<file path="config.mk">
export PLATFORM = ihp-sg13g2
export DESIGN_NAME = fns_cac_encoder_seq
export DESIGN_NICKNAME = d
export VERILOG_FILES = /design/src/rtl/fns_cac_encoder_seq.sv
export SDC_FILE = /design/constraint.sdc
export NUM_CORES = 1
export LEC_CHECK = 0
export BUFFER_PORTS_ARGS = -buffer_cell sg13g2_buf_4
export CELL_PAD_IN_SITES_DETAIL_PLACEMENT = 1
export CELL_PAD_IN_SITES_GLOBAL_PLACEMENT = 1
export CORE_MARGIN = 35
export CORE_UTILIZATION = 50
export DETAILED_ROUTE_END_ITERATION = 12
export PLACE_DENSITY = 0.86
export SYNTH_ARGS = -nofsm -noshare
export SYNTH_HDL_FRONTEND = slang
export SYNTH_SLANG_ARGS = --single-unit
export TNS_END_PERCENT = 30
</file>
<file path="constraint.sdc">
create_clock -name clock -period 3.6 [get_ports clock]
set_input_delay 0.36 -clock clock [delete_from_list [all_inputs] [get_ports clock]]
set_output_delay 0.36 -clock clock [all_outputs]
set_load 0.05 [all_outputs]
</file>
<file path="src/rtl/fns_cac_encoder_seq.sv">
// Sequential FNS crosstalk-avoidance encoder: DATA_W-bit word to CODE_W-digit codeword, one digit per cycle, MSB first.
// Latency CODE_W cycles from accept to out_valid; throughput one word per CODE_W+1 cycles.
// Backpressure: codeout held while out_valid & !out_ready; in_ready low in CALC. FNS_CAC_ENC_SELFCHECK_EN adds the err port.
module fns_cac_encoder_seq #(
  parameter int DATA_W = 10,
  parameter int CODE_W = 14
) (
  input  logic              clock,
  input  logic              rst_n,
  input  logic              in_valid,
  output logic              in_ready,
  input  logic [DATA_W-1:0] datain,
  output logic              out_valid,
  input  logic              out_ready,
  output logic [CODE_W:1]   codeout,
  output logic              busy
`ifdef FNS_CAC_ENC_SELFCHECK_EN
  ,
  output logic              err
`endif
);

  function automatic logic [63:0] fib(input int n);
    logic [63:0] a, b, t;
    a = 64'd1;
    b = 64'd1;
    for (int i = 3; i <= n; i++) begin
      t = a + b;
      a = b;
      b = t;
    end
    return b;
  endfunction

  localparam int RES_W = $clog2(fib(CODE_W + 3));
  localparam int K_W   = $clog2(CODE_W + 2);

  if (((64'd1 << DATA_W) - 64'd1) > (fib(CODE_W + 3) - 64'd2)) begin : g_width_check
    $error("fns_cac_encoder_seq: CODE_W too small for DATA_W");
  end

  // w_tab[k] = F(k+1); entry 0 is a harmless filler for idle-state lookups.
  logic [RES_W-1:0] w_tab [0:CODE_W+1];
  assign w_tab[0] = '0;
  for (genvar g = 1; g <= CODE_W + 1; g++) begin : g_w
    assign w_tab[g] = RES_W'(fib(g + 1));
  end

  typedef enum logic [1:0] {S_IDLE, S_CALC, S_DONE} state_t;

  state_t            state_q, state_d;
  logic [RES_W-1:0]  r_q, r_d;
  logic [K_W-1:0]    k_q, k_d;
  logic              p_q, p_d;
  logic [CODE_W-1:0] sh_q, sh_d;
  logic [CODE_W:1]   code_q, code_d;
  logic              out_valid_q, out_valid_d;
  logic              busy_q, busy_d;
`ifdef FNS_CAC_ENC_SELFCHECK_EN
  logic [RES_W-1:0]  acc_q, acc_d;
  logic [DATA_W-1:0] data_q, data_d;
  logic              err_q, err_d;
`endif

  logic [RES_W-1:0]  w_k, w_k1, r_sub;
  logic [CODE_W-1:0] sh_next;
  logic              dig;
  logic              load;

  always_comb begin
    w_k  = w_tab[k_q];
    w_k1 = w_tab[k_q + K_W'(1)];
    // Greedy with run preservation: in the overlap band repeat the previous digit.
    if (r_q >= w_k1 - RES_W'(1)) begin
      dig = 1'b1;
    end else if (r_q < w_k) begin
      dig = 1'b0;
    end else begin
      dig = p_q;
    end
    r_sub   = dig ? (r_q - w_k) : r_q;
    sh_next = {sh_q[CODE_W-2:0], dig};
    load    = in_valid & ((state_q == S_IDLE) | ((state_q == S_DONE) & out_ready));

    state_d = state_q;
    r_d     = r_q;
    k_d     = k_q;
    p_d     = p_q;
    sh_d    = sh_q;
    code_d  = code_q;
`ifdef FNS_CAC_ENC_SELFCHECK_EN
    acc_d   = acc_q;
    data_d  = data_q;
    err_d   = 1'b0;
`endif

    case (state_q)
      S_IDLE: state_d = state_q;
      S_CALC: begin
        r_d  = r_sub;
        p_d  = dig;
        sh_d = sh_next;
        k_d  = k_q - K_W'(1);
`ifdef FNS_CAC_ENC_SELFCHECK_EN
        acc_d = acc_q + (dig ? w_k : '0);
`endif
        if (k_q == K_W'(1)) begin
          state_d = S_DONE;
          code_d  = sh_next;
`ifdef FNS_CAC_ENC_SELFCHECK_EN
          err_d   = (acc_d != RES_W'(data_q)) | (r_sub != '0);
`endif
        end
      end
      S_DONE: begin
        if (out_ready && !in_valid) state_d = S_IDLE;
      end
      default: state_d = S_IDLE;
    endcase

    if (load) begin
      state_d = S_CALC;
      r_d     = RES_W'(datain);
      k_d     = K_W'(CODE_W);
      p_d     = 1'b0;
      sh_d    = '0;
`ifdef FNS_CAC_ENC_SELFCHECK_EN
      acc_d   = '0;
      data_d  = datain;
`endif
    end

    out_valid_d = (state_d == S_DONE);
    busy_d      = (state_d == S_CALC);
  end

  always_ff @(posedge clock) begin
    if (!rst_n) begin
      state_q     <= S_IDLE;
      r_q         <= '0;
      k_q         <= '0;
      p_q         <= 1'b0;
      sh_q        <= '0;
      code_q      <= '0;
      out_valid_q <= 1'b0;
      busy_q      <= 1'b0;
`ifdef FNS_CAC_ENC_SELFCHECK_EN
      acc_q       <= '0;
      data_q      <= '0;
      err_q       <= 1'b0;
`endif
    end else begin
      state_q     <= state_d;
      r_q         <= r_d;
      k_q         <= k_d;
      p_q         <= p_d;
      sh_q        <= sh_d;
      code_q      <= code_d;
      out_valid_q <= out_valid_d;
      busy_q      <= busy_d;
`ifdef FNS_CAC_ENC_SELFCHECK_EN
      acc_q       <= acc_d;
      data_q      <= data_d;
      err_q       <= err_d;
`endif
    end
  end

  // DONE accepts a new word in the same cycle the current codeword drains.
  assign in_ready  = rst_n & ((state_q == S_IDLE) | ((state_q == S_DONE) & out_ready));
  assign out_valid = out_valid_q;
  assign codeout   = code_q;
  assign busy      = busy_q;
`ifdef FNS_CAC_ENC_SELFCHECK_EN
  assign err       = err_q;
`endif

endmodule

</file>
==> reports/results.txt, run 1 <==
GR Overflow Total: 0
row count: 30
Clk pwr share: 14.9%
sequential fraction of design power: 51.7%
Seq/Total Area, Yosys: 31.0%
WP data required: 3710 ps
cts repair resizes: 0
Max Slew Vio Count: 0
Die Y: 188 um
Mapped Area: 0.00695 mm^2
wire length on Metal4: 763 um
CTS tree: built
Psw: 0.000423 W
# Taps: 0
port buffer count: 30
Hold Fails Final Rpt: 0
CTS Buf Count: 9
total core area: 0.0133 mm^2
Setup Crit Path Kind: register to register
die outline width: 188 um
syn_area_per_cell: 13.1 um^2
Metal3 routed WL: 7.38 mm
xor-xnor portion of the synthesized cell area: 2.51%
fin area: 0.00752 mm^2
die area: 0.0353 mm^2
DRC: 0
GPL Wtd Cong: 0.492
# hold bufs at CTS: 0
critical-path maximum fanout: 8
Mapped Cells: 532
vias in the first global route: 4094
multiplexer area fraction after synthesis: 0.261%
nets: 624
DP Area: 0.00737 mm^2
PwrDens: 182 mW/mm^2
Post-CTS Setup Bufs: 0
largest family of logic cells by synthesized area: simple AND/OR/NAND/NOR gates
global-route wire length before repair: 27.2 mm
routed length per instance: 28.2 um
synthesis-to-finish area growth: 8.22%
H-tree levels: 3
RSZ-0062 raised after global routing: no
initial core utilization: 52.1%
Combinational Power Share: 33.4%
Clk Latency, worst-skew pair: 230 ps
cell leakage power: 320 nW
# IOs: 31
Sink Count: 44
Final Skew: 2.48 ps
status: complete, no violations
simple-gate portion of the synthesized area: 30.8%
hold crit path type: register to register
Sum Neg Setup Slack: 0 ps
top cell type by total area after synthesis: dfrbpq_1
largest net degree at the start of global routing: 9
CP Capture Type: register
main flop type after synthesis: dfrbpq_1
drt via density: 6.62
Tmin final: 2650 ps
Yosys Warn Count: 1
post-synthesis compound-gate area fraction: 23.9%
switch share: 30.8%
share of cells above drive strength 1: 8.17%
Max Cap Viol: 0
diodes inserted: 0
CP Launch Type: register
GRT Total Usage: 6.36%
peak supply drop: 2690 uV
ranking of synthesized cells by area: dfrbpq_1 31%, a21oi_1 8.9%, nand2_1 7.7%
max frequency: 377 MHz
iteration-0 DRC count of the detailed router: 224
Int Pwr: 0.000950 W
clk slew on worst S/H paths: 40 ps
period utilization: 73.7%
final number of setup-violating endpoints: 0
Initial DRT Pass Iterations: 4
Total Wirelength: 17.2 mm
Metal2 WL: 9.08 mm
clk buf depth: 2
FF+latch count, synth: 44
vias post-DR: 4051
Final ANT Viol Nets: 0
max-fanout violation count: 0
Detail Placement HPWL: 13.8 mm
arrival time worst endpoint: 2760 ps
clock root cell: buf_4
distinct cell type count after synthesis: 36
worst slew pin tran: 489 ps
initial antenna violation count: 0
post-synth top area share: 31.0%
relative slew slack: 80.5%
==> final timing paths <==
check | to | depth (start not counted) | slack (ps) | from
worst max register to register | r_q[8] | 13 | 950 | k_q[2]
worst min-delay path | codeout[14] | 2 | 300 | sh_q[12]
worst max-delay path | r_q[8] | 13 | 950 | k_q[2]
worst min register to register | codeout[14] | 2 | 300 | sh_q[12]
==> power by group through the flow <==
stage,Sequential [W],Clock [W],Combinational (W)
2_1_floorplan,0.000703,0,0.000396
3_3_place_gp,0.000717,0,0.000434
3_5_place_dp,0.000717,0,0.000446
4_1_cts,0.000709,0.000210,0.000448
5_1_grt,0.000711,0.000231,0.000498
6_report,0.000710,0.000205,0.000458
==> layer usage <==
metal / vias to the layer above / part of all wire, % / track usage [%]
Metal1: 2006 / - / -
Metal5: - / 0.041 / 0
Metal3: 126 / 43 / 9.89
Metal2: 1917 / 53 / 16.0
Metal4: 2 / 4.4 / 0.242
==> cells by family (layout without fill, tap and decap cells) <==
logic type	count (synthesis)	in the layout
AO/OA/AOI/OAI	165	165
XOR/XNOR	12	12
other	1	44
multiplexers	1	1
buffers and inverters	73	110
flip-flops	44	44
AND/OR/NAND/NOR	236	236
==> synthesized netlist by cell type, types with 5 or more instances <==
master,n
a21o_1,12
a21oi_1,68
a221oi_1,16
a22oi_1,17
and2_1,15
and4_1,7
buf_1,23
buf_2,15
buf_4,10
buf_8,9
dfrbpq_1,44
inv_1,12
nand2_1,74
nand2b_1,20
nand3_1,22
nand3b_1,5
nand4_1,13
nor2_1,24
nor2b_1,15
nor3_1,6
o21ai_1,51
or2_1,10
or3_1,7
xnor2_1,7
xor2_1,5
==> flip-flops by register name, indices dropped and copies added, names as in the netlist <==
name,flops
state_q,2
codeout,14
k_q,4
sh_q,13
r_q,11
==> through the flow <==
| stage | hold slack [ps] | worst slack (ps) | instances | util [%] | power (W) |
|---|---|---|---|---|---|
| 2_1_floorplan | 273 | 1860 | 575 | - | 0.00110 |
| 3_3_place_gp | 281 | 1150 | 599 | 55.3 | 0.00115 |
| 3_5_place_dp | 288 | 1030 | 599 | 55.3 | 0.00116 |
| 4_1_cts | 300 | 1020 | 612 | 56.4 | 0.00137 |
| 5_1_grt | 312 | 845 | 612 | 56.4 | 0.00144 |
| 6_report | 300 | 947 | 612 | 56.4 | 0.00137 |
==> cell usage in the layout (no fill, tap or decap), types with 10 or more instances in the layout <==
master / synthesis / final
nand4_1: 13 / 13
nand2_1: 74 / 74
a22oi_1: 17 / 17
nand2b_1: 20 / 20
nor2b_1: 15 / 15
or2_1: 10 / 10
nor2_1: 24 / 24
a221oi_1: 16 / 16
a21oi_1: 68 / 68
a21o_1: 12 / 12
inv_1: 12 / 16
nand3_1: 22 / 22
o21ai_1: 51 / 51
tiehi: 1 / 44
dfrbpq_1: 44 / 44
and2_1: 15 / 15
buf_1: 23 / 52
buf_4: 10 / 39
==> worst max-delay path, stage by stage, from the launching register on <==
cell and delay (ps):
dfrbpq_1 240, buf_1 210, buf_1 220, buf_1 220, nand2_1 200, mux2_1 180
a21o_1 120, o21ai_1 130, or4_1 190, nand4_1 290, and3_1 170, buf_1 140
nand3_1 70, and4_1 150
==> cell type report <==
cell class              count  area, um^2
clock buffers               9         131
inverters                  15        87.1
fillers                  1015        5810
multi-input cells         414        4000
tie cells                  44         319
flip-flops and latches     44        2160
clock inverters             4        21.8
repair buffers             82         813
Note: power is estimated with default switching activity, not from simulation.
==> inputs of run 2 (changes only) <==
CORE_UTILIZATION = 43   (was 50)
PLACE_DENSITY = 0.78   (was 0.86)
clock period = 2.3 ns   (was 3.6 ns; I/O delays follow)
==> reports/results.txt, run 2 (synthesis gave the netlist of run 1 again) <==
Tmin final: 2220 ps (was 2650 ps)
arrival time worst endpoint: 2340 ps (was 2760 ps)
routed length per instance: 28.5 um (was 28.2 um)
Sum Neg Setup Slack: 0 ps (unchanged)
RSZ-0062 raised after global routing: no (unchanged)
CP Capture Type: register (unchanged)
Setup Crit Path Kind: register to register (unchanged)
WP data required: 2420 ps (was 3710 ps)
iteration-0 DRC count of the detailed router: 262 (was 224)
# hold bufs at CTS: 0 (unchanged)
initial antenna violation count: 0 (unchanged)
Total Wirelength: 18.0 mm (was 17.2 mm)
CP Launch Type: register (unchanged)
CTS tree: built (unchanged)
vias in the first global route: 4054 (was 4094)
GRT Total Usage: 5.99% (was 6.36%)
Final ANT Viol Nets: 0 (unchanged)
Detail Placement HPWL: 14.7 mm (was 13.8 mm)
Final Skew: 13.4 ps (was 2.48 ps)
Hold Fails Final Rpt: 0 (unchanged)
# IOs: 31 (unchanged)
Max Slew Vio Count: 0 (unchanged)
final number of setup-violating endpoints: 0 (unchanged)
CTS Buf Count: 9 (unchanged)
peak supply drop: 4310 uV (was 2690 uV)
vias post-DR: 4165 (was 4051)
Die Y: 197 um (was 188 um)
most frequent cells in the layout: 73 x nand2_1, 68 x a21oi_1, 62 x buf_1 (was 74 x nand2_1, 68 x a21oi_1, 52 x buf_1)
clock root cell: buf_4 (unchanged)
worst slew pin tran: 420 ps (was 489 ps)
Clk Latency, worst-skew pair: 230 ps (about the same)
PwrDens: 286 mW/mm^2 (was 182 mW/mm^2)
non-filler instance count after layout: 630 (was 612)
nets: 642 (was 624)
clk slew on worst S/H paths: 60 ps (was 40 ps)
critical-path maximum fanout: 8 (unchanged)
GR Overflow Total: 0 (unchanged)
hold crit path type: input pin to register (was register to register)
max-fanout violation count: 0 (unchanged)
GPL Wtd Cong: 0.509 (was 0.492)
die area: 0.0389 mm^2 (was 0.0353 mm^2)
synthesis-to-finish area growth: 11.0% (was 8.22%)
die outline width: 197 um (was 188 um)
row count: 32 (was 30)
DRC: 0 (unchanged)
max frequency: 451 MHz (was 377 MHz)
total core area: 0.0153 mm^2 (was 0.0133 mm^2)
DP Cell Count: 617 (was 599)
status: complete, no violations (unchanged)
diodes inserted: 0 (unchanged)
Sink Count: 44 (unchanged)
Critical Path, Cell by Cell: buf_8 > buf_1 > nand2b_1 > nand3_1 > and3_1 > a21oi_1 > or4_1 > nand4_1 > and3_1 > buf_1 > nand3_1 > and4_1 (was buf_1 > buf_1 > buf_1 > nand2_1 > mux2_1 > a21o_1 > o21ai_1 > or4_1 > nand4_1 > and3_1 > buf_1 > nand3_1 > and4_1)
max reg flops: 14 (unchanged)
cell leakage power: 436 nW (was 320 nW)
CP max stage delay: 260 ps (was 290 ps)
slowest CP cell: dfrbpq_2 (was nand4_1)
global-route wire length before repair: 27.8 mm (was 27.2 mm)
Initial DRT Pass Iterations: 5 (was 4)
drt via density: 6.61 (was 6.62)
port buffer count: 30 (unchanged)
commonest non-fill, non-tap cell in the layout: nand2_1 (unchanged)
# Taps: 0 (unchanged)
period utilization: 96.5% (was 73.7%)
relative slew slack: 83.3% (was 80.5%)
Max Cap Viol: 0 (unchanged)
clk buf depth: 2 (unchanged)
share of cells above drive strength 1: 9.84% (was 8.17%)
H-tree levels: 3 (unchanged)
largest net degree at the start of global routing: 9 (unchanged)
total power: 0.00221 W (was 0.00137 W)
initial core utilization: 45.4% (was 52.1%)
run 2: cell types whose count changed in the layout (fill, tap and decap cells not counted), sizes merged:
| cell | before | now |
|---|---|---|
| buf | 91 | 109 |
run 2: repair_timing:
action	CTS	global route
resized for setup	0	5
setup endpoints to repair	0	7
setup buffers	0	0
run 2: power by group:
part           total, W  switching (W)  internal, W
logic          0.000754       0.000467     0.000286
registers       0.00111      0.0000397      0.00108
clock network  0.000339       0.000189     0.000150
total           0.00221       0.000697      0.00151
run 2: final timing paths:
kind,start,to,slack (ps),depth (start not counted)
setup reg to reg,k_q[1],r_q[8],80,12
hold reg to reg,codeout[4],codeout[4],310,2
setup / recovery,k_q[1],r_q[8],80,12
hold / removal,rst_n,r_q[4],190,2
run 2: critical path: cells and delay by family, from the launching register on:
kind                   cells  cell delay [ps]
and+or+nand+nor            8             1200
DFF                        1              260
buffers and inverters      3              400
AOI/OAI and AO/OA          1              250
run 2: stage by stage:
step,cell area [um^2],setup WS (ps),hold slack [ps],util (%)
floorplan,7260,557,273,-
global placement,7550,124,290,49.2
detailed placement,7550,100,294,49.2
CTS,7700,78.5,181,50.2
global route,7710,9.66,170,50.3
finish,7710,80.7,187,50.3
run 2: final cells by class:
| type | instances | area (um^2) |
|---|---|---|
| Fill cell | 1168 | 7610 |
| Multi-Input combinational cell | 414 | 4000 |
| Clock buffer | 9 | 131 |
| Inverter | 15 | 87.1 |
| Timing Repair Buffer | 100 | 992 |
| Sequential cell | 44 | 2160 |
| Tie cell | 44 | 319 |
| Clock inverter | 4 | 21.8 |
run 2: per-layer routing:
| layer | vias up | GRT usage (%) | wire, um |
|---|---|---|---|
| Metal4 | 6 | 0.0996 | 1080 |
| Metal5 | - | 0 | 58 |
| Metal2 | 1952 | 15.5 | 9470 |
| Metal3 | 166 | 9.03 | 7370 |
| Metal1 | 2041 | - | - |
==> inputs of run 3 (changes only) <==
BUFFER_PORTS_ARGS = not set   (was -buffer_cell sg13g2_buf_4)
CORE_UTILIZATION = 45   (was 43)
DONT_BUFFER_PORTS = 1   (was not set)
==> reports/results.txt, run 3 (synthesis gave the netlist of run 1 again) <==
most frequent cells in the layout: 73 x nand2_1, 67 x a21oi_1, 60 x buf_1 (was 73 x nand2_1, 68 x a21oi_1, 62 x buf_1)
GRT Total Usage: 6.05% (was 5.99%)
Tmin final: 2180 ps (was 2220 ps)
row count: 32 (unchanged)
initial antenna violation count: 0 (unchanged)
worst slew pin tran: 413 ps (was 420 ps)
CTS tree: built (unchanged)
Max Slew Vio Count: 0 (unchanged)
Die Y: 194 um (was 197 um)
hold crit path type: input pin to register (unchanged)
PwrDens: 300 mW/mm^2 (was 286 mW/mm^2)
critical-path maximum fanout: 8 (unchanged)
commonest non-fill, non-tap cell in the layout: nand2_1 (unchanged)
port buffer count: 0 (was 30)
die outline width: 194 um (was 197 um)
max reg flops: 14 (unchanged)
Initial DRT Pass Iterations: 7 (was 5)
clk slew on worst S/H paths: 50 ps (was 60 ps)
Int Pwr: 0.00150 W (was 0.00151 W)
Total Wirelength: 17.3 mm (was 18.0 mm)
initial core utilization: 46.4% (was 45.4%)
CTS Buf Count: 9 (unchanged)
vias post-DR: 3985 (was 4165)
peak supply drop: 3970 uV (was 4310 uV)
Combinational Power Share: 34.1% (about the same)
final number of setup-violating endpoints: 0 (unchanged)
Clk Latency, worst-skew pair: 230 ps (about the same)
max frequency: 458 MHz (was 451 MHz)
fin area: 0.00726 mm^2 (was 0.00771 mm^2)
Sink Count: 44 (unchanged)
GR Overflow Total: 0 (unchanged)
die area: 0.0378 mm^2 (was 0.0389 mm^2)
nets: 613 (was 642)
vias in the first global route: 3930 (was 4054)
Psw: 0.000675 W (was 0.000697 W)
Final ANT Viol Nets: 0 (unchanged)
iteration-0 DRC count of the detailed router: 249 (was 262)
drt via density: 6.63 (was 6.61)
routed length per instance: 28.8 um (was 28.5 um)
Fill cells: 1136 (was 1168)
CP Capture Type: register (unchanged)
synthesis-to-finish area growth: 4.38% (was 11.0%)
diodes inserted: 0 (unchanged)
relative slew slack: 83.5% (was 83.3%)
# hold bufs at CTS: 0 (unchanged)
total core area: 0.0150 mm^2 (was 0.0153 mm^2)
Max Cap Viol: 0 (unchanged)
GPL Wtd Cong: 0.484 (was 0.509)
clock root cell: buf_4 (unchanged)
# Taps: 0 (unchanged)
Hold Fails Final Rpt: 0 (unchanged)
share of cells above drive strength 1: 5.66% (was 9.84%)
Final Skew: 6.90 ps (was 13.4 ps)
max-fanout violation count: 0 (unchanged)
arrival time worst endpoint: 2280 ps (was 2340 ps)
cell leakage power: 441 nW (was 436 nW)
WP data required: 2400 ps (was 2420 ps)
Detail Placement HPWL: 14.2 mm (was 14.7 mm)
DRC: 0 (unchanged)
DP Area: 0.00706 mm^2 (was 0.00755 mm^2)
DP Worst Slack: 153 ps (was 100 ps)
period utilization: 94.8% (was 96.5%)
status: complete, no violations (unchanged)
switch share: 31.0% (was 31.6%)
CP Launch Type: register (unchanged)
Clk pwr share: 14.6% (was 15.4%)
# IOs: 31 (unchanged)
global-route wire length before repair: 26.4 mm (was 27.8 mm)
sequential fraction of design power: 51.3% (was 50.5%)
final worst setup slack: 119 ps (was 80.7 ps)
Setup Crit Path Kind: register to register (unchanged)
H-tree levels: 3 (unchanged)
largest net degree at the start of global routing: 16 (was 9)
clk buf depth: 2 (unchanged)
-- run 3: what timing repair did --
action / in CTS / in global routing
endpoints found under the setup margin: 0 / 6
setup buffers: 0 / 4
resized for setup: 0 / 5
-- run 3: stage by stage --
step           hold WS, ps  setup TNS (ps)  util, %  instances  power, W
2_1_floorplan          273               0        -        575   0.00172
4_1_cts               87.4               0     48.1        597   0.00215
3_5_place_dp           301               0     47.1        584   0.00184
5_1_grt               78.1           -25.6     48.4        601   0.00228
3_3_place_gp           289               0     47.1        584   0.00181
6_report              91.1               0     48.4        601   0.00217
-- run 3: path summary, 6_finish.rpt --
kind / start / to / slack, ps / depth (start not counted)
max: k_q[1] / r_q[6] / 120 / 12
min: rst_n / r_q[4] / 90 / 1
max reg2reg: k_q[1] / r_q[6] / 120 / 12
min reg2reg: sh_q[0] / sh_q[1] / 310 / 2
-- run 3: worst max-delay path, cell delays in order (launching register included) --
cell and delay [ps]:
dfrbpq_1 280, buf_2 160, buf_1 170, inv_2 120, a21oi_1 90, a22oi_1 120
o21ai_1 250, or4_1 180, nand4_1 190, and3_1 200, buf_1 120, a21oi_1 90
nand3b_1 90
-- run 3: final cells by class --
class | count | area [um^2] | share of cell area, %
Multi-Input combinational cell | 414 | 4010 | 55.2
Sequential cell | 44 | 2160 | 29.7
Timing Repair Buffer | 71 | 535 | 7.38
Tie cell | 44 | 319 | 4.40
Clock buffer | 9 | 131 | 1.80
Inverter | 15 | 87.1 | 1.20
Clock inverter | 4 | 21.8 | 0.300
-- run 3: metal layers --
layer | GRT usage, % | wire length, um
Metal2 | 15.6 | 8900
Metal3 | 9.15 | 7330
Metal4 | 0.153 | 1060
Metal5 | 0 | 27
-- run 3: power by group through the flow --
stage | clock network, W | logic, W | registers (W)
CTS | 0.000325 | 0.000713 | 0.00111
finish | 0.000318 | 0.000742 | 0.00111
detailed placement | 0 | 0.000709 | 0.00113
global route | 0.000355 | 0.000807 | 0.00112
global placement | 0 | 0.000686 | 0.00113
floorplan | 0 | 0.000620 | 0.00110
